File: config.mk
export PLATFORM = asap7
export DESIGN_NAME = seq_shifter_8b
export DESIGN_NICKNAME = d
export VERILOG_FILES = /design/src/rtl/shift_pkg.sv /design/src/rtl/shift1_8b.sv /design/src/rtl/seq_shifter_8b.sv
export SDC_FILE = /design/constraint.sdc
export NUM_CORES = 1
export LEC_CHECK = 0
export BUFFER_PORTS_ARGS = -buffer_cell BUFx2_ASAP7_75t_R
export CAP_MARGIN = 20
export CORE_ASPECT_RATIO = 1.75
export CORE_MARGIN = 1
export CORE_UTILIZATION = 55
export CORNER = TC
export DETAILED_ROUTE_END_ITERATION = 7
export PLACE_DENSITY = 0.8
export REMOVE_ABC_BUFFERS = 1
export SYNTH_ARGS = -nofsm -noshare
export SYNTH_HDL_FRONTEND = slang
export SYNTH_SLANG_ARGS = --single-unit
File: constraint.sdc
# times in ps, capacitances in fF
create_clock -name clk -period 230 [get_ports clk]
set_input_delay 11.5 -clock clk [delete_from_list [all_inputs] [get_ports clk]]
set_output_delay 11.5 -clock clk [all_outputs]
set_load 5 [all_outputs]
File: src/rtl/shift_pkg.sv
// shift_pkg: shared mode map and state encoding for the shift engines
package shift_pkg;
    localparam logic [2:0] MODE_LSR = 3'b000;
    localparam logic [2:0] MODE_LSL = 3'b001;
    localparam logic [2:0] MODE_ASR = 3'b010;
    localparam logic [2:0] MODE_ASL = 3'b011;
    localparam logic [2:0] MODE_ROR = 3'b100;
    localparam logic [2:0] MODE_ROL = 3'b101;
    typedef enum logic [1:0] {ST_IDLE, ST_SHIFT, ST_DONE} state_t;
endpackage

File: src/rtl/shift1_8b.sv
// shift1_8b: combinational single-step shift/rotate operator
module shift1_8b import shift_pkg::*; #(
    parameter int WIDTH = 8
) (
    input  logic [2:0]       mode,
    input  logic [WIDTH-1:0] r,
    output logic [WIDTH-1:0] r_next
);
    // one step of the selected operation; unused modes hold the operand
    always_comb begin
        r_next = mode == MODE_LSR ? {1'b0, r[WIDTH-1:1]} :
                 mode == MODE_LSL ? {r[WIDTH-2:0], 1'b0} :
                 mode == MODE_ASR ? {r[WIDTH-1], r[WIDTH-1:1]} :
                 mode == MODE_ASL ? {r[WIDTH-1], r[WIDTH-3:0], 1'b0} :
                 mode == MODE_ROR ? {r[0], r[WIDTH-1:1]} :
                 mode == MODE_ROL ? {r[WIDTH-2:0], r[WIDTH-1]} : r;
    end
endmodule

File: src/rtl/seq_shifter_8b.sv
// seq_shifter_8b: multi-cycle shift-by-N engine with valid/ready handshakes
module seq_shifter_8b import shift_pkg::*; #(
    parameter int WIDTH = 8
) (
    input  logic             clk,
    input  logic             rst_,
    input  logic             in_valid,
    output logic             in_ready,
    input  logic [WIDTH-1:0] din,
    input  logic [2:0]       mode,
    input  logic [2:0]       count,
    output logic             out_valid,
    input  logic             out_ready,
    output logic [WIDTH-1:0] dout
);
    state_t           state, state_n;
    logic [WIDTH-1:0] r, r_next;
    logic [2:0]       mode_q, remaining;

    shift1_8b #(.WIDTH(WIDTH)) u_step (.mode(mode_q), .r(r), .r_next(r_next));

    // next state and handshake outputs; SHIFT exits on its last step
    always_comb begin
        in_ready  = state == ST_IDLE;
        out_valid = state == ST_DONE;
        state_n   = state == ST_IDLE  ? (in_valid ? (count == 3'd0 ? ST_DONE : ST_SHIFT) : ST_IDLE) :
                    state == ST_SHIFT ? (remaining == 3'd1 ? ST_DONE : ST_SHIFT) :
                    (out_ready ? ST_IDLE : ST_DONE);
    end

    // state, working register, counter; dout loads only on entry to DONE
    always_ff @(posedge clk) begin
        if (!rst_) begin
            state     <= ST_IDLE;
            r         <= '0;
            mode_q    <= MODE_LSR;
            remaining <= '0;
            dout      <= '0;
        end else begin
            state <= state_n;
            if (state == ST_IDLE && in_valid) begin
                r         <= din;
                mode_q    <= mode;
                remaining <= count;
                if (count == 3'd0) dout <= din;
            end
            if (state == ST_SHIFT) begin
                r         <= r_next;
                remaining <= remaining - 3'd1;
                if (remaining == 3'd1) dout <= r_next;
            end
        end
    end
endmodule

File: asap7_excerpts/config.mk
# Excerpt of asap7/config.mk
# The design's config.mk overrides what is set with ?=.
export DONT_USE_CELLS          = *x1p*_ASAP7* *xp*_ASAP7*
export DONT_USE_CELLS          += SDF* ICG*
export MIN_ROUTING_LAYER       ?= M2
export MIN_CLK_ROUTING_LAYER   ?= M4
export MAX_ROUTING_LAYER       ?= M7
File: asap7_excerpts/tech.lef
# Excerpt of asap7/lef/asap7_tech_1x_201209.lef
LAYER M2
  TYPE ROUTING ;
  DIRECTION HORIZONTAL ;
  WIDTH 0.018 ;
  PITCH 0.045 0.036 ;
END M2
LAYER M3
  TYPE ROUTING ;
  DIRECTION VERTICAL ;
  PITCH 0.036 ;
  WIDTH 0.018 ;
END M3
LAYER M4
  TYPE ROUTING ;
  DIRECTION HORIZONTAL ;
  PITCH 0.048 ;
  WIDTH 0.024 ;
END M4
LAYER M5
  TYPE ROUTING ;
  DIRECTION VERTICAL ;
  PITCH 0.048 ;
  WIDTH 0.024 ;
END M5
LAYER M6
  TYPE ROUTING ;
  DIRECTION HORIZONTAL ;
  PITCH 0.064 ;
  WIDTH 0.032 ;
END M6
LAYER M7
  TYPE ROUTING ;
  DIRECTION VERTICAL ;
  PITCH 0.064 ;
  WIDTH 0.032 ;
  TYPE ROUTING ;
  DIRECTION VERTICAL ;
END M7
# Excerpt of asap7/lef/asap7sc7p5t_28_R_1x_220121a.lef
SITE asap7sc7p5t
  CLASS CORE ;
  SIZE 0.054 BY 0.270 ;
END asap7sc7p5t
File: asap7_excerpts/setRC.tcl
# Excerpt of asap7/setRC.tcl
# Resistance in kohm and capacitance in fF, per um of wire. Final timing uses extracted values instead.
set_layer_rc -layer M2 -resistance 4.62311E-02 -capacitance 1.84542E-01
set_layer_rc -layer M3 -resistance 3.63251E-02 -capacitance 1.53955E-01
set_layer_rc -layer M4 -resistance 2.03083E-02 -capacitance 1.89434E-01
set_layer_rc -layer M5 -resistance 1.93005E-02 -capacitance 1.71593E-01
set_layer_rc -layer M6 -resistance 1.18619E-02 -capacitance 1.76146E-01
set_layer_rc -layer M7 -resistance 1.25311E-02 -capacitance 1.47030E-01
set_wire_rc -signal -resistance 3.23151E-02 -capacitance 1.73323E-01
set_wire_rc -clock -resistance 5.13971E-02 -capacitance 1.44549E-01
File: asap7_excerpts/cells.lib
/* Excerpt of the cell library that the flow read, with its values unchanged. It holds, for a
   selection of cell families, the type with the most total area after synthesis of the first run.
   Some cells of the worst setup path after layout of the first run are included. Delay tables are
   given for some arcs of that path, cut to the rows and columns near its slews and loads. Where
   several tables fit an arc's edges, the slowest sets its delay; tables that set no delay on this
   path are left out. The other tables are samples, cut to their first index points. Units and
   nominal conditions, the same in each file, are given once. Everything else is left out. */
/* asap7/lib/NLDM/asap7sc7p5t_AO_RVT_TT_nldm_211120.lib.gz */
library (asap7sc7p5t_AO_RVT_TT_nldm_211120) {
  delay_model : table_lookup;
  capacitive_load_unit (1,ff);
  leakage_power_unit : "1pW";
  time_unit : "1ps";
  voltage_unit : "1V";
  nom_temperature : 25;
  nom_voltage : 0.7;
  operating_conditions (PVT_0P7V_25C) {
    process : 1;
    temperature : 25;
    voltage : 0.7;
  }
  lu_table_template (delay_template_7x7_x1) {
    variable_1 : input_net_transition;
    variable_2 : total_output_net_capacitance;
  }
  cell (AO221x1_ASAP7_75t_R) {
    area : 0.1458;
    leakage_power () {
      value : 116.07;
    }
    pin (Y) {
      direction : output;
      function : "(A1 * A2) + (B1 * B2) + (C)";
      timing () {
        related_pin : "B1";
        timing_sense : positive_unate;
        timing_type : combinational;
        when : "(A1 * !A2 * B2 * !C)";
        cell_rise (delay_template_7x7_x1) {
          index_1 ("10, 20");
          index_2 ("0.72, 1.44, 2.88");
          values ( \
            "24.4789, 28.224, 34.6834", \
            "27.6661, 31.3968, 37.8571" \
          );
        }
      }
    }
    pin (A1) {
      direction : input;
      capacitance : 0.47191;
    }
    pin (A2) {
      direction : input;
      capacitance : 0.437606;
    }
    pin (B1) {
      direction : input;
      capacitance : 0.517836;
    }
    pin (B2) {
      direction : input;
      capacitance : 0.484954;
    }
    pin (C) {
      direction : input;
      capacitance : 0.481658;
    }
  }
}
/* asap7/lib/NLDM/asap7sc7p5t_INVBUF_RVT_TT_nldm_220122.lib.gz */
library (asap7sc7p5t_INVBUF_RVT_TT_nldm_211120) {
  lu_table_template (delay_template_7x7_x1) {
    variable_1 : input_net_transition;
    variable_2 : total_output_net_capacitance;
  }
  cell (BUFx6f_ASAP7_75t_R) {
    area : 0.1458;
    pin (Y) {
      direction : output;
      function : "A";
      timing () {
        related_pin : "A";
        timing_sense : positive_unate;
        timing_type : combinational;
        cell_rise (delay_template_7x7_x1) {
          index_1 ("20, 40");
          index_2 ("5.76, 11.52");
          values ( \
            "22.1322, 26.3731", \
            "27.1907, 31.4782" \
          );
        }
      }
    }
    pin (A) {
      direction : input;
      capacitance : 1.20287;
    }
  }
  cell (INVx1_ASAP7_75t_R) {
    area : 0.04374;
    leakage_power () {
      value : 51.1588;
    }
    pin (Y) {
      direction : output;
      function : "!A";
    }
    pin (A) {
      direction : input;
      capacitance : 0.619928;
    }
  }
}
/* asap7/lib/NLDM/asap7sc7p5t_OA_RVT_TT_nldm_211120.lib.gz */
library (asap7sc7p5t_OA_RVT_TT_nldm_211120) {
  lu_table_template (delay_template_7x7_x1) {
    variable_1 : input_net_transition;
    variable_2 : total_output_net_capacitance;
  }
  cell (OA211x2_ASAP7_75t_R) {
    area : 0.11664;
    leakage_power () {
      value : 158.446;
    }
    pin (Y) {
      direction : output;
      function : "(A1 * B * C) + (A2 * B * C)";
      timing () {
        related_pin : "B";
        timing_sense : positive_unate;
        timing_type : combinational;
        when : "(A1 * !A2 * C)";
        cell_rise (delay_template_7x7_x1) {
          index_1 ("10, 20");
          index_2 ("1.44, 2.88");
          values ( \
            "28.1596, 32.3016", \
            "30.5514, 34.6914" \
          );
        }
      }
    }
    pin (A1) {
      direction : input;
      capacitance : 0.488092;
    }
    pin (A2) {
      direction : input;
      capacitance : 0.516908;
    }
    pin (B) {
      direction : input;
      capacitance : 0.393812;
    }
    pin (C) {
      direction : input;
      capacitance : 0.404454;
    }
  }
}
/* asap7/lib/NLDM/asap7sc7p5t_SEQ_RVT_TT_nldm_220123.lib */
library (asap7sc7p5t_SEQ_RVT_TT_nldm_220123) {
  lu_table_template (delay_template_7x7) {
    variable_1 : input_net_transition;
    variable_2 : total_output_net_capacitance;
  }
  power_lut_template (passive_power_template_7x1) {
    variable_1 : input_transition_time;
  }
  cell (DFFHQNx1_ASAP7_75t_R) {
    area : 0.2916;
    leakage_power () {
      value : 229.737;
    }
    pin (QN) {
      direction : output;
      function : "IQN";
      timing () {
        related_pin : "CLK";
        timing_sense : non_unate;
        timing_type : rising_edge;
        cell_rise (delay_template_7x7) {
          index_1 ("40, 80");
          index_2 ("1.44, 2.88");
          values ( \
            "62.1524, 70.0953", \
            "69.5804, 77.5282" \
          );
        }
      }
    }
    pin (CLK) {
      direction : input;
      capacitance : 0.474736;
      internal_power () {
        when : "(!D * !QN)";
        fall_power (passive_power_template_7x1) {
          index_1 ("5, 10");
          values ( \
            "0.573837, 0.570405" \
          );
        }
      }
    }
    pin (D) {
      direction : input;
      capacitance : 0.558822;
    }
    ff (IQN,IQNN) {
      clocked_on : "CLK";
      next_state : "!D";
    }
  }
}
/* asap7/lib/NLDM/asap7sc7p5t_SIMPLE_RVT_TT_nldm_211120.lib.gz */
library (asap7sc7p5t_SIMPLE_RVT_TT_nldm_211120) {
  lu_table_template (delay_template_7x7_x1) {
    variable_1 : input_net_transition;
    variable_2 : total_output_net_capacitance;
  }
  cell (AND2x2_ASAP7_75t_R) {
    area : 0.08748;
    leakage_power () {
      value : 149.786;
    }
    pin (Y) {
      direction : output;
      function : "(A * B)";
    }
    pin (A) {
      direction : input;
      capacitance : 0.483326;
    }
    pin (B) {
      direction : input;
      capacitance : 0.526322;
    }
  }
  cell (AND3x1_ASAP7_75t_R) {
    area : 0.08748;
    pin (Y) {
      direction : output;
      function : "(A * B * C)";
      timing () {
        related_pin : "A";
        timing_sense : positive_unate;
        timing_type : combinational;
        cell_rise (delay_template_7x7_x1) {
          index_1 ("20, 40");
          index_2 ("1.44, 2.88");
          values ( \
            "29.7847, 36.242", \
            "34.7693, 41.3084" \
          );
        }
      }
    }
    pin (A) {
      direction : input;
      capacitance : 0.589755;
    }
    pin (B) {
      direction : input;
      capacitance : 0.553015;
    }
    pin (C) {
      direction : input;
      capacitance : 0.55229;
    }
  }
}
* Use of the excerpt's cells after synthesis of the first run *
cells by type
  cell type                      count  total area (µm²)
  DFFHQNx1                       24     6.998
  OA211x2                        25     2.916
  AO221x1                        12     1.750
  INVx1                          25     1.094
  AND2x2                         12     1.050
  AND3x1                         4      0.350
  BUFx6f                         1      0.146
  types not in the excerpt (18)  64     6.299
  all cells                      167    20.602

* Cell delays on the worst setup path of the routed design of the first run *
Extracted parasitics: loads include the wires, and delays are computed at the effective capacitance, not at the whole load.

launch
  path kind = register to register
  launch clock arrival = 51.0 ps

arcs
  cell type  pins     edges       input wire delay (ps)  slew at the input (ps)  output load (fF)  arc delay (ps)  output arrival (ps)
  DFFHQNx1   CLK->QN  rise->rise  0.0                    42.8                    2.87              70.5            121.5
  AND3x1     A->Y     rise->rise  0.2                    37.3                    1.93              36.3            157.9
  BUFx6f     A->Y     rise->rise  0.1                    23.8                    10.34             25.1            183.1
  AND2x2     B->Y     rise->rise  3.3                    23.6                    1.30              24.7            211.1
  AO221x1    B1->Y    rise->rise  0.1                    11.3                    0.56              24.1            235.2
  OA211x2    B->Y     rise->rise  0.0                    13.0                    0.69              26.7            261.9

at the end point
  data arrival time = 262.0 ps
  data required time = 270.1 ps
  path slack = 8.2 ps

==> results_tabular.tex, run 1 <==
\begin{tabular}{lr}
\hline
Metric & Value \\
\hline
\multicolumn{2}{l}{\textbf{Cells and area}} \\
ANT cells & 0 \\
Fraction of layout instances using a drive strength above 1 & 50.5\% \\
Layout area overhead & 24.3\% \\
Commonest non-fill, non-tap cells in the layout & BUFx2\_ASAP7\_75t\_R, INVx1\_ASAP7\_75t\_R, OA211x2\_ASAP7\_75t\_R, DFFHQNx1\_ASAP7\_75t\_R \\
Number of nets in the final layout & 225 \\
Most common cell after layout, fill and taps aside & BUFx2\_ASAP7\_75t\_R \\
Fraction of the core area covered by cells at the end of the flow & 71.3\% \\
Fillers & 215 \\
\multicolumn{2}{l}{\textbf{Logic synthesis}} \\
Adder-Cell Fraction of Synth Area & 0\% \\
Instance count of the mapped netlist & 167 \\
Main combinational cell family by area after synthesis & compound AO/OA/AOI/OAI gates \\
Seq/Total Area, Yosys & 34.0\% \\
Mean instance size in the synthesized netlist & 0.123 um2 \\
Compound-Gate Fraction of Synth Area & 37.2\% \\
Synth cell types & 25 \\
Synth Register Bits & 24 \\
Post-synthesis instance area & 20.6 um2 \\
XOR/XNOR share of the synthesized area & 0\% \\
Simple-gate share of the synthesized area & 19.0\% \\
Yosys Warn Count & 1 \\
\multicolumn{2}{l}{\textbf{Clock tree}} \\
Root buffer cell & BUFx2\_ASAP7\_75t\_R \\
Skew-Pair Late Insertion Delay & 51 ps \\
TritonCTS Buffers & 3 \\
Number of clock sinks seen by CTS & 24 \\
Reg clk slew, reported paths & 43 ps \\
CTS H-tree depth & 1 \\
Clock tree from TritonCTS & built \\
Max Buffers Root-to-Sink & 2 \\
\multicolumn{2}{l}{\textbf{Route}} \\
Detailed Route Iter0 Violations & 90 \\
Total wirelength of the detailed-routed design & 443 um \\
Routed wirelength normalized by instance count & 1.68 um \\
Number of vias in the routed layout & 1702 \\
DRC violations left & 0 \\
Vias/cell & 6.45 \\
Antenna viol nets, final & 0 \\
First-pass iteration count of the detailed router & 4 \\
\multicolumn{2}{l}{\textbf{Die}} \\
Floorplan die width & 6.63 um \\
Total number of placement rows & 29 \\
Core Area & 35.9 um2 \\
Area enclosed by the die boundary & 66.9 um2 \\
Die Y & 10.1 um \\
Initial core utilization & 57.3\% \\
Ports & 28 \\
\multicolumn{2}{l}{\textbf{Setup path}} \\
Slowest-stage cell, CP & DFFHQNx1\_ASAP7\_75t\_R \\
Cell family with most CP delay & flip-flops \\
CP max FO & 14 \\
CP arrival & 262 ps \\
Nature of the critical path endpoint & flop \\
Element type at the critical path start & flop \\
Type of the worst setup path & reg -> reg \\
Required time of the worst setup path & 270 ps \\
Delay of the slowest cell on the worst path & 70 ps \\
Worst-path cell chain & AND3x1, BUFx6f, AND2x2, AO221x1, OA211x2 \\
Worst path bufs/invs & 1 \\
\multicolumn{2}{l}{\textbf{Timing}} \\
Final total negative setup slack & 0 ps \\
Final hold violation count & 0 \\
Clock Skews & 5.31 ps \\
Relative slew slack & 73.0\% \\
RSZ-0062 raised after global routing & no \\
Number of pins with negative max-slew slack in the final report & 0 \\
Final Critical Period & 222 ps \\
Final critical-path share of the clock period & 96.5\% \\
Timing-limited maximum frequency & 4510 MHz \\
Worst Hold Margin & 1.61 ps \\
Count of final setup violators & 0 \\
Worst slew pin tran & 86.4 ps \\
\multicolumn{2}{l}{\textbf{Power}} \\
Share of total power in the clock network & 17.7\% \\
Psw & 0.110 mW \\
Internal power component & 0.230 mW \\
Register share of total power & 45.3\% \\
Part of the total power dissipated in combinational logic & 37.0\% \\
Leakage power & 22.2 nW \\
Power Dens Cells & 13300 nW/um2 \\
Worst supply voltage drop on vdd & 4310 uV \\
Switching Fraction & 32.4\% \\
\multicolumn{2}{l}{\textbf{Run status}} \\
Run status & finished clean \\
\multicolumn{2}{l}{\textbf{Placement}} \\
Number of port buffers & 27 \\
Final Wtd Congestion & 0.517 \\
Final HPWL from detailed placement & 337 um \\
\multicolumn{2}{l}{\textbf{Global routing}} \\
Number of global-route vias before repair & 1680 \\
Global-route usage over all layers & 8.57\% \\
Largest net degree at the start of global routing & 25 \\
First-pass GRT wire length & 720 um \\
Remaining global-route overflow & 0 \\
\multicolumn{2}{l}{\textbf{Worst hold path}} \\
Hold WC Path Type & in -> reg \\
\multicolumn{2}{l}{\textbf{Job}} \\
Reported max-cap violation count & 0 \\
\hline
\end{tabular}
==> logic make-up after synthesis <==
group / Yosys count
simple gates: 42
compound gates: 65
flops: 24
buf+inv: 36
==> power groups by stage <==
stage / logic (mW) / clock network (mW) / registers (mW)
CTS: 0.124 / 0.0602 / 0.154
global placement: 0.120 / 0 / 0.159
detailed placement: 0.122 / 0 / 0.160
floorplan: 0.0875 / 0 / 0.161
finish: 0.126 / 0.0603 / 0.154
global route: 0.131 / 0.0625 / 0.155
==> flip-flops by register name, indices dropped and copies added (netlist names) <==
signal     cells
dout           8
mode_q         3
r              8
remaining      3
state          2
==> layer usage <==
layer | part of all wire [%] | track usage, % | wire length (um) | vias up
M7 | 0 | 0 | 0 | -
M6 | 0 | 0 | 0 | 0
M5 | 4.5 | 3.15 | 20 | 0
M4 | 8.1 | 2.58 | 36 | 25
M3 | 57 | 20.1 | 251 | 95
M2 | 30 | 15.3 | 135 | 902
M1 | - | - | - | 680
==> cell usage after synthesis, drive strengths merged <==
cell    count  area (um2)
AND2       13        1.20
AND3        4       0.350
AND5        1       0.117
AO21       10       0.875
AO221      12        1.75
AO32        4       0.467
AOI211      1       0.175
BUF        10       0.875
DFFHQN     24        7.00
INV        26        1.15
NAND2      11        1.02
NOR2        6       0.525
NOR3        1       0.160
OA21        9       0.919
OA211      25        2.92
OAI21       1       0.117
OAI22       3       0.437
OR2         4       0.350
OR3         1      0.0875
OR5         1       0.117
==> final timing paths <==
check                from           end  slack (ps)  cells after the start
min reg2reg  remaining[0]  remaining[0]          79                      1
min                  rst_  remaining[1]           2                      2
max              state[1]       dout[2]           8                      5
max reg2reg      state[1]       dout[2]           8                      5
==> through the flow <==
step                      cells  total power, mW  instance area, um2  worst slack [ps]
after global placement      253            0.280                24.5              6.51
final                       264            0.340                25.6              8.16
after detailed placement    253            0.281                24.5              3.64
after global routing        264            0.348                25.6              3.12
after CTS                   263            0.338                25.3              1.00
after floorplan             157            0.249                19.7             -43.7
==> final cells by class <==
cell class | instances | area (um2) | area share [%]
flip-flops and latches | 24 | 7.00 | 27.3
multi-input cells | 107 | 11.8 | 46.1
clock buffers | 4 | 0.335 | 1.31
repair buffers | 45 | 3.63 | 14.2
well taps | 58 | 1.69 | 6.60
inverters | 26 | 1.15 | 4.50
==> what timing repair did <==
| item | CTS | global route |
|---|---|---|
| hold buffers | 6 | 0 |
| resized for setup | 0 | 2 |
| setup buffers | 0 | 1 |
| endpoints found under the setup margin | 0 | 5 |
| hold endpoints to repair | 6 | 0 |
Power figures use the tool's default switching activity.
==> run 2, diff against run 1 <==
--- a/config.mk
+++ b/config.mk
@@ -8,7 +8,6 @@
 export BUFFER_PORTS_ARGS = -buffer_cell BUFx2_ASAP7_75t_R
 export CAP_MARGIN = 20
 export CORE_ASPECT_RATIO = 1.75
-export CORE_MARGIN = 1
 export CORE_UTILIZATION = 55
 export CORNER = TC
 export DETAILED_ROUTE_END_ITERATION = 7
==> constraint.sdc (replaced) <==
# times in ps, capacitances in fF
create_clock -name clk -period 230 [get_ports clk]
set_input_delay 23 -clock clk [delete_from_list [all_inputs] [get_ports clk]]
set_output_delay 23 -clock clk [all_outputs]
set_load 5 [all_outputs]
==> run 2 against run 1 <==
  * Via count down 0.59%
  * Sequential cell count unchanged
  * Clock skew down 0.092 ps
  * Fmax up 0.11%
  * Clock power about the same
  * Final area down 1.4%
  * Routed wire length down 0.90%
  * Count of clock-buffer cells in the layout unchanged
  * Critical path depth unchanged
  * Die area unchanged
  * Sequential share of layout area up 0.39 points
==> results_tabular.tex, run 2 (synthesis results as in run 1) <==
\begin{tabular}{lr}
\hline
Metric & Value \\
\hline
\multicolumn{2}{l}{\textbf{Worst hold path}} \\
Hold WC Path Type & in -> reg (unchanged) \\
\multicolumn{2}{l}{\textbf{Setup path}} \\
CP arrival & 262 ps (about the same) \\
Type of the worst setup path & reg -> reg (unchanged) \\
Nature of the critical path endpoint & flop (unchanged) \\
Element type at the critical path start & flop (unchanged) \\
CP max FO & 14 (unchanged) \\
Required time of the worst setup path & 270 ps (about the same) \\
\multicolumn{2}{l}{\textbf{Global routing}} \\
First-pass GRT wire length & 710 um (was 720 um) \\
Largest net degree at the start of global routing & 25 (unchanged) \\
Remaining global-route overflow & 0 (unchanged) \\
Number of global-route vias before repair & 1671 (was 1680) \\
Global-route usage over all layers & 8.46\% (was 8.57\%) \\
\multicolumn{2}{l}{\textbf{Power}} \\
Psw & 0.109 mW (was 0.110 mW) \\
Internal power component & 0.229 mW (was 0.230 mW) \\
Leakage power & 21.9 nW (was 22.2 nW) \\
Power Dens Cells & 13400 nW/um2 (was 13300 nW/um2) \\
Share of total power in the clock network & 17.7\% (about the same) \\
Worst supply voltage drop on vdd & 4300 uV (was 4310 uV) \\
Switching Fraction & 32.4\% (about the same) \\
Part of the total power dissipated in combinational logic & 36.7\% (was 37.0\%) \\
Register share of total power & 45.5\% (was 45.3\%) \\
\multicolumn{2}{l}{\textbf{Timing}} \\
Final Critical Period & 222 ps (about the same) \\
Final critical-path share of the clock period & 96.3\% (was 96.5\%) \\
Count of final setup violators & 0 (unchanged) \\
Timing-limited maximum frequency & 4510 MHz (about the same) \\
RSZ-0062 raised after global routing & no (unchanged) \\
Worst slew pin tran & 88.4 ps (was 86.4 ps) \\
Number of pins with negative max-slew slack in the final report & 0 (unchanged) \\
Relative slew slack & 72.4\% (was 73.0\%) \\
Final hold violation count & 0 (unchanged) \\
Clock Skews & 5.22 ps (was 5.31 ps) \\
Final total negative setup slack & 0 ps (unchanged) \\
\multicolumn{2}{l}{\textbf{Cells and area}} \\
Commonest non-fill, non-tap cells in the layout & BUFx2\_ASAP7\_75t\_R, INVx1\_ASAP7\_75t\_R, OA211x2\_ASAP7\_75t\_R, DFFHQNx1\_ASAP7\_75t\_R (unchanged) \\
Number of nets in the final layout & 220 (was 225) \\
Layout area overhead & 22.6\% (was 24.3\%) \\
ANT cells & 0 (unchanged) \\
Fraction of layout instances using a drive strength above 1 & 49.3\% (was 50.5\%) \\
Leading registers by flop count & dout: 8 flops, r: 8 flops (unchanged) \\
Fraction of the core area covered by cells at the end of the flow & 70.3\% (was 71.3\%) \\
Most common cell after layout, fill and taps aside & BUFx2\_ASAP7\_75t\_R (unchanged) \\
\multicolumn{2}{l}{\textbf{Clock tree}} \\
Clock tree from TritonCTS & built (unchanged) \\
Max Buffers Root-to-Sink & 2 (unchanged) \\
CTS H-tree depth & 1 (unchanged) \\
Skew-Pair Late Insertion Delay & 51 ps (about the same) \\
Reg clk slew, reported paths & 43 ps (about the same) \\
Root buffer cell & BUFx2\_ASAP7\_75t\_R (unchanged) \\
TritonCTS Buffers & 3 (unchanged) \\
Number of clock sinks seen by CTS & 24 (unchanged) \\
\multicolumn{2}{l}{\textbf{Die}} \\
Total number of placement rows & 29 (unchanged) \\
Ports & 28 (unchanged) \\
Die Y & 10.1 um (unchanged) \\
Floorplan die width & 6.63 um (unchanged) \\
Area enclosed by the die boundary & 66.9 um2 (unchanged) \\
Initial core utilization & 57.3\% (unchanged) \\
Core Area & 35.9 um2 (unchanged) \\
\multicolumn{2}{l}{\textbf{Route}} \\
First-pass iteration count of the detailed router & 4 (unchanged) \\
Antenna viol nets, final & 0 (unchanged) \\
DRC violations left & 0 (unchanged) \\
Total wirelength of the detailed-routed design & 439 um (was 443 um) \\
Routed wirelength normalized by instance count & 1.69 um (was 1.68 um) \\
Number of vias in the routed layout & 1692 (was 1702) \\
Vias/cell & 6.53 (was 6.45) \\
Detailed Route Iter0 Violations & 105 (was 90) \\
\multicolumn{2}{l}{\textbf{Placement}} \\
Number of port buffers & 27 (unchanged) \\
Final Wtd Congestion & 0.517 (unchanged) \\
Final HPWL from detailed placement & 337 um (unchanged) \\
\multicolumn{2}{l}{\textbf{Job}} \\
Reported max-cap violation count & 0 (unchanged) \\
\multicolumn{2}{l}{\textbf{Run status}} \\
Run status & finished clean (unchanged) \\
\hline
\end{tabular}
run 2: what timing repair did:
| action | CTS | global route |
|---|---|---|
| setup buffers | 0 | 1 |
| hold buffers | 1 | 0 |
| hold endpoints to repair | 1 | 0 |
| endpoints found under the setup margin | 0 | 5 |
| gates resized for setup | 0 | 2 |
run 2: layout make-up:
type                    instances  area, um2
repair buffers                 40       3.27
flip-flops and latches         24       7.00
fillers                       215       10.7
multi-input cells             107       11.8
well taps                      58       1.69
clock buffers                   4      0.335
inverters                      26       1.15
run 2: worst paths after layout:
kind,slack (ps),from,cells after the start,endpoint
worst min-delay path,7,din[4],4,r[4]
worst min register to register,79,remaining[0],1,remaining[0]
worst max-delay path,8,state[1],5,dout[2]
worst max register to register,8,state[1],5,dout[2]
run 2: critical path, cell delays in order, from the launching register on:
cell                  delay [ps]
DFFHQNx1_ASAP7_75t_R          70
AND3x1_ASAP7_75t_R            36
BUFx6f_ASAP7_75t_R            25
AND2x2_ASAP7_75t_R            24
AO221x1_ASAP7_75t_R           24
OA211x2_ASAP7_75t_R           27
run 2: power by group through the flow:
stage	registers (mW)	clock network [mW]	logic (mW)
after CTS	0.154	0.0602	0.122
after global routing	0.155	0.0625	0.130
after detailed placement	0.160	0	0.122
final	0.154	0.0600	0.124
after global placement	0.159	0	0.120
after floorplan	0.161	0	0.0875
run 2: layer usage:
| layer | up-vias | global-route usage, % | routed length [um] | part of all wire (%) |
|---|---|---|---|---|
| M1 | 670 | - | - | - |
| M2 | 904 | 15.0 | 133 | 30 |
| M3 | 94 | 19.9 | 250 | 57 |
| M4 | 24 | 2.45 | 35 | 8.0 |
| M5 | 0 | 3.21 | 19 | 4.3 |
| M6 | 0 | 0 | 0 | 0 |
| M7 | - | 0 | 0 | 0 |
run 2: per-stage QoR:
step	total power [mW]	cells	setup WS, ps	instance area, um2	hold WS [ps]
final	0.338	259	8.41	25.3	6.84
after global routing	0.347	259	2.94	25.3	6.00
after CTS	0.336	258	1.00	24.9	7.00
after detailed placement	0.281	253	3.64	24.5	60.3
after global placement	0.280	253	6.51	24.5	59.8
after floorplan	0.249	157	-43.7	19.7	26.1
==> run 3, diff against run 2 <==
--- a/config.mk
+++ b/config.mk
@@ -5,13 +5,14 @@
 export SDC_FILE = /design/constraint.sdc
 export NUM_CORES = 1
 export LEC_CHECK = 0
+export ABC_AREA = 1
 export BUFFER_PORTS_ARGS = -buffer_cell BUFx2_ASAP7_75t_R
 export CAP_MARGIN = 20
 export CORE_ASPECT_RATIO = 1.75
 export CORE_UTILIZATION = 55
 export CORNER = TC
 export DETAILED_ROUTE_END_ITERATION = 7
-export PLACE_DENSITY = 0.8
+export PLACE_DENSITY = 0.78
 export REMOVE_ABC_BUFFERS = 1
 export SYNTH_ARGS = -nofsm -noshare
 export SYNTH_HDL_FRONTEND = slang
==> run 3 against run 2 <==
  * Sequential share of layout area decreased by 5.7 points
  * Sequential power about the same
  * Critical endpoint is now in_ready
  * Total power increased by 8.1%
  * Setup slack got worse by 2.7 ps
  * First-iteration DRC count decreased by 66%
  * Via count increased by 18%
  * Count of clock-buffer cells in the layout decreased by 1
  * Largest power group is now combinational cells
  * Core utilization about the same
  * Synthesized cell count increased by 23%
==> results_tabular.tex, run 3 <==
\begin{tabular}{lr}
\hline
Metric & Value \\
\hline
\multicolumn{2}{l}{\textbf{Route}} \\
Detailed Route Iter0 Violations & 36 (was 105) \\
First-pass iteration count of the detailed router & 2 (was 4) \\
Number of vias in the routed layout & 1992 (was 1692) \\
Antenna viol nets, final & 0 (unchanged) \\
Vias/cell & 6.09 (was 6.53) \\
DRC violations left & 0 (unchanged) \\
Total wirelength of the detailed-routed design & 526 um (was 439 um) \\
Routed wirelength normalized by instance count & 1.61 um (was 1.69 um) \\
\multicolumn{2}{l}{\textbf{Logic synthesis}} \\
Mean instance size in the synthesized netlist & 0.124 um2 (was 0.123 um2) \\
Top cell type's share of synthesized area & 27.5\% (was 34.0\%) \\
Most instantiated flip-flop cell in the synthesis netlist & DFFHQNx1\_ASAP7\_75t\_R (unchanged) \\
Top cells by area, synth & DFFHQNx1\_ASAP7\_75t\_R, AOI21x1\_ASAP7\_75t\_R, OAI21x1\_ASAP7\_75t\_R, OA21x2\_ASAP7\_75t\_R, NOR2x1\_ASAP7\_75t\_R (was DFFHQNx1\_ASAP7\_75t\_R, OA211x2\_ASAP7\_75t\_R, AO221x1\_ASAP7\_75t\_R, INVx1\_ASAP7\_75t\_R, AND2x2\_ASAP7\_75t\_R) \\
Synth cell types & 28 (was 25) \\
Cell taking the most area after synthesis & DFFHQNx1\_ASAP7\_75t\_R (unchanged) \\
Post-synth top cells & AOI21x1\_ASAP7\_75t\_R, INVx1\_ASAP7\_75t\_R, OAI21x1\_ASAP7\_75t\_R (was INVx1\_ASAP7\_75t\_R, OA211x2\_ASAP7\_75t\_R, DFFHQNx1\_ASAP7\_75t\_R) \\
Synth Register Bits & 24 (unchanged) \\
Fraction of synthesis flops using an asynchronous set or reset pin & 0\% (unchanged) \\
Post-synthesis instance area & 25.5 um2 (was 20.6 um2) \\
Dominant cell by count in the synthesized netlist & AOI21x1\_ASAP7\_75t\_R \\
Seq/Total Area, Yosys & 27.5\% (was 34.0\%) \\
Instance count of the mapped netlist & 206 (was 167) \\
Yosys Warn Count & 1 (unchanged) \\
\multicolumn{2}{l}{\textbf{Die}} \\
Floorplan die width & 7.15 um (was 6.63 um) \\
Area enclosed by the die boundary & 78.6 um2 (was 66.9 um2) \\
Die Y & 11.0 um (was 10.1 um) \\
Ports & 28 (unchanged) \\
Initial core utilization & 56.4\% (was 57.3\%) \\
Core Area & 45.2 um2 (was 35.9 um2) \\
Total number of placement rows & 33 (was 29) \\
\multicolumn{2}{l}{\textbf{Setup path}} \\
Number of cells on the critical path & 3 (was 5) \\
Crit path launch & state[1] (unchanged) \\
Element type at the critical path start & flop (unchanged) \\
Last element of the critical path & in\_ready (was dout[2]) \\
Nature of the critical path endpoint & primary output (was flop) \\
Register-to-Register Path Depth & 7 (was 5) \\
Required time of the worst setup path & 207 ps (was 270 ps) \\
Slowest-stage cell, CP & DFFHQNx1\_ASAP7\_75t\_R (unchanged) \\
CP arrival & 201 ps (was 262 ps) \\
Source of the worst register-to-register timing path & state[0] (was state[1]) \\
Delay of the slowest cell on the worst path & 73 ps (was 70 ps) \\
Cell family with most CP delay & flip-flops (unchanged) \\
CP max FO & 4 (was 14) \\
Worst path bufs/invs & 2 (was 1) \\
Type of the worst setup path & reg -> out (was reg -> reg) \\
Reg-to-reg setup timing slack & 6 ps (was 8 ps) \\
Worst-path cell chain & BUFx3, AND2x2, BUFx3 (was AND3x1, BUFx6f, AND2x2, AO221x1, OA211x2) \\
RR Endpoint & dout[6] (was dout[2]) \\
Library cell appearing most often on the critical path & BUFx3\_ASAP7\_75t\_R \\
\multicolumn{2}{l}{\textbf{Timing}} \\
Timing-limited maximum frequency & 4460 MHz (was 4510 MHz) \\
Final critical-path share of the clock period & 97.5\% (was 96.3\%) \\
RSZ-0062 raised after global routing & yes (was no) \\
Worst slew pin tran & 87.6 ps (was 88.4 ps) \\
Clock Skews & 4.73 ps (was 5.22 ps) \\
Final hold violation count & 0 (unchanged) \\
Worst Hold Margin & 4.85 ps (was 6.84 ps) \\
Final Critical Period & 224 ps (was 222 ps) \\
Count of final setup violators & 0 (unchanged) \\
Number of pins with negative max-slew slack in the final report & 0 (unchanged) \\
Relative slew slack & 72.6\% (was 72.4\%) \\
\multicolumn{2}{l}{\textbf{Cells and area}} \\
Commonest non-fill, non-tap cells in the layout & BUFx2\_ASAP7\_75t\_R, AOI21x1\_ASAP7\_75t\_R, INVx1\_ASAP7\_75t\_R, OAI21x1\_ASAP7\_75t\_R, DFFHQNx1\_ASAP7\_75t\_R (was BUFx2\_ASAP7\_75t\_R, INVx1\_ASAP7\_75t\_R, OA211x2\_ASAP7\_75t\_R, DFFHQNx1\_ASAP7\_75t\_R) \\
Finished Cell Area & 31.8 um2 (was 25.3 um2) \\
Number of nets in the final layout & 281 (was 220) \\
ANT cells & 0 (unchanged) \\
Layout area overhead & 24.8\% (was 22.6\%) \\
Leading registers by flop count & dout: 8 flops, r: 8 flops (unchanged) \\
Fraction of layout instances using a drive strength above 1 & 36.4\% (was 49.3\%) \\
Most common cell after layout, fill and taps aside & BUFx2\_ASAP7\_75t\_R (unchanged) \\
Final Non-Filler Cells & 327 (was 259) \\
\multicolumn{2}{l}{\textbf{Placement}} \\
Post-Place Cells & 309 (was 253) \\
Final HPWL from detailed placement & 436 um (was 337 um) \\
Number of port buffers & 27 (unchanged) \\
Final Wtd Congestion & 0.577 (was 0.517) \\
Post-detailed-placement cell area & 30.3 um2 (was 24.5 um2) \\
\multicolumn{2}{l}{\textbf{Worst hold path}} \\
Hold WC Path Type & in -> reg (unchanged) \\
\multicolumn{2}{l}{\textbf{Clock tree}} \\
Root buffer cell & BUFx2\_ASAP7\_75t\_R (unchanged) \\
Skew-Pair Late Insertion Delay & 50 ps (was 51 ps) \\
Reg clk slew, reported paths & 41 ps (was 43 ps) \\
Clock tree from TritonCTS & built (unchanged) \\
TritonCTS Buffers & 3 (unchanged) \\
Number of clock sinks seen by CTS & 24 (unchanged) \\
CTS H-tree depth & 1 (unchanged) \\
Max Buffers Root-to-Sink & 2 (unchanged) \\
\multicolumn{2}{l}{\textbf{Global routing}} \\
Global-route usage over all layers & 8.45\% (was 8.46\%) \\
First-pass GRT wire length & 854 um (was 710 um) \\
Largest net degree at the start of global routing & 14 (was 25) \\
Remaining global-route overflow & 0 (unchanged) \\
Number of global-route vias before repair & 1999 (was 1671) \\
\multicolumn{2}{l}{\textbf{Power}} \\
Worst supply voltage drop on vdd & 3500 uV (was 4300 uV) \\
PnR Total Power & 0.366 mW (was 0.338 mW) \\
Power Dens Cells & 11500 nW/um2 (was 13400 nW/um2) \\
Leakage power & 27.2 nW (was 21.9 nW) \\
\multicolumn{2}{l}{\textbf{Run status}} \\
Run status & finished clean (unchanged) \\
\multicolumn{2}{l}{\textbf{Job}} \\
Reported max-cap violation count & 0 (unchanged) \\
\hline
\end{tabular}
-- run 3: cell count changes after synthesis, moves of 9 or more --
cell and change:
NOR2x1_ASAP7_75t_R +9, AND2x2_ASAP7_75t_R -9, OA211x2_ASAP7_75t_R -23, OAI21x1_ASAP7_75t_R +24, AO221x1_ASAP7_75t_R -11, AOI21x1_ASAP7_75t_R +29
-- run 3: timing repair --
action,CTS,global route
setup endpoints to repair,1,7
resized for setup,1,3
pin swaps,0,2
hold endpoints to repair,13,0
setup buffers,0,4
hold buffers,11,0
-- run 3: cell families (layout without fill, tap and decap cells) --
kind of cell	Yosys count	after routing	synth area share [%]
compound gates	93	93	41.6
simple gates	50	50	21.6
buf+inv	38	93	8.64
flops	24	24	27.5
xor+xnor	1	1	0.629
-- run 3: cell type report --
cell class	count	area, um2
tap	66	1.92
inverter	30	1.50
timing repair buffer	60	4.80
clock buffer	3	0.219
multi-input combinational	144	16.4
fill	265	13.4
sequential	24	7.00
-- run 3: how the worst min path moves through the flow --
stage          startpoint         to  cells past startpoint
2_1_floorplan        rst_    dout[0]                      2
3_3_place_gp      mode[2]  mode_q[2]                      2
3_5_place_dp      mode[0]  mode_q[0]                      2
4_1_cts           mode[0]  mode_q[0]                      3
5_1_grt           mode[2]  mode_q[2]                      3
6_report          mode[2]  mode_q[2]                      3
-- run 3: routing by layer --
metal / wire, um / global-route usage (%) / up-vias
M7: 0 / 0 / -
M6: 0 / 0 / 0
M5: 24 / 3.37 / 0
M4: 23 / 1.45 / 26
M3: 318 / 20.9 / 82
M2: 160 / 14.3 / 1071
M1: - / - / 813
-- run 3: through the flow --
stage                     TNS (ps)  setup slack [ps]  utilization, %
after CTS                        0             0.512            69.3
after global placement           0              4.36            66.9
after global routing        -0.586            -0.586            70.3
after floorplan               -205             -24.3               -
after detailed placement         0              3.73            66.9
final                            0              5.72            70.3
-- run 3: power breakdown --
part	leakage, nW	internal, mW	switching (mW)
Combinational	21.7	0.0635	0.0983
Clock	0.205	0.0137	0.0374
Sequential	5.38	0.141	0.0113
-- run 3: worst min-delay path, stage by stage --
cell	delay (ps)
BUFx2_ASAP7_75t_R	15
BUFx2_ASAP7_75t_R	17
OA21x2_ASAP7_75t_R	22
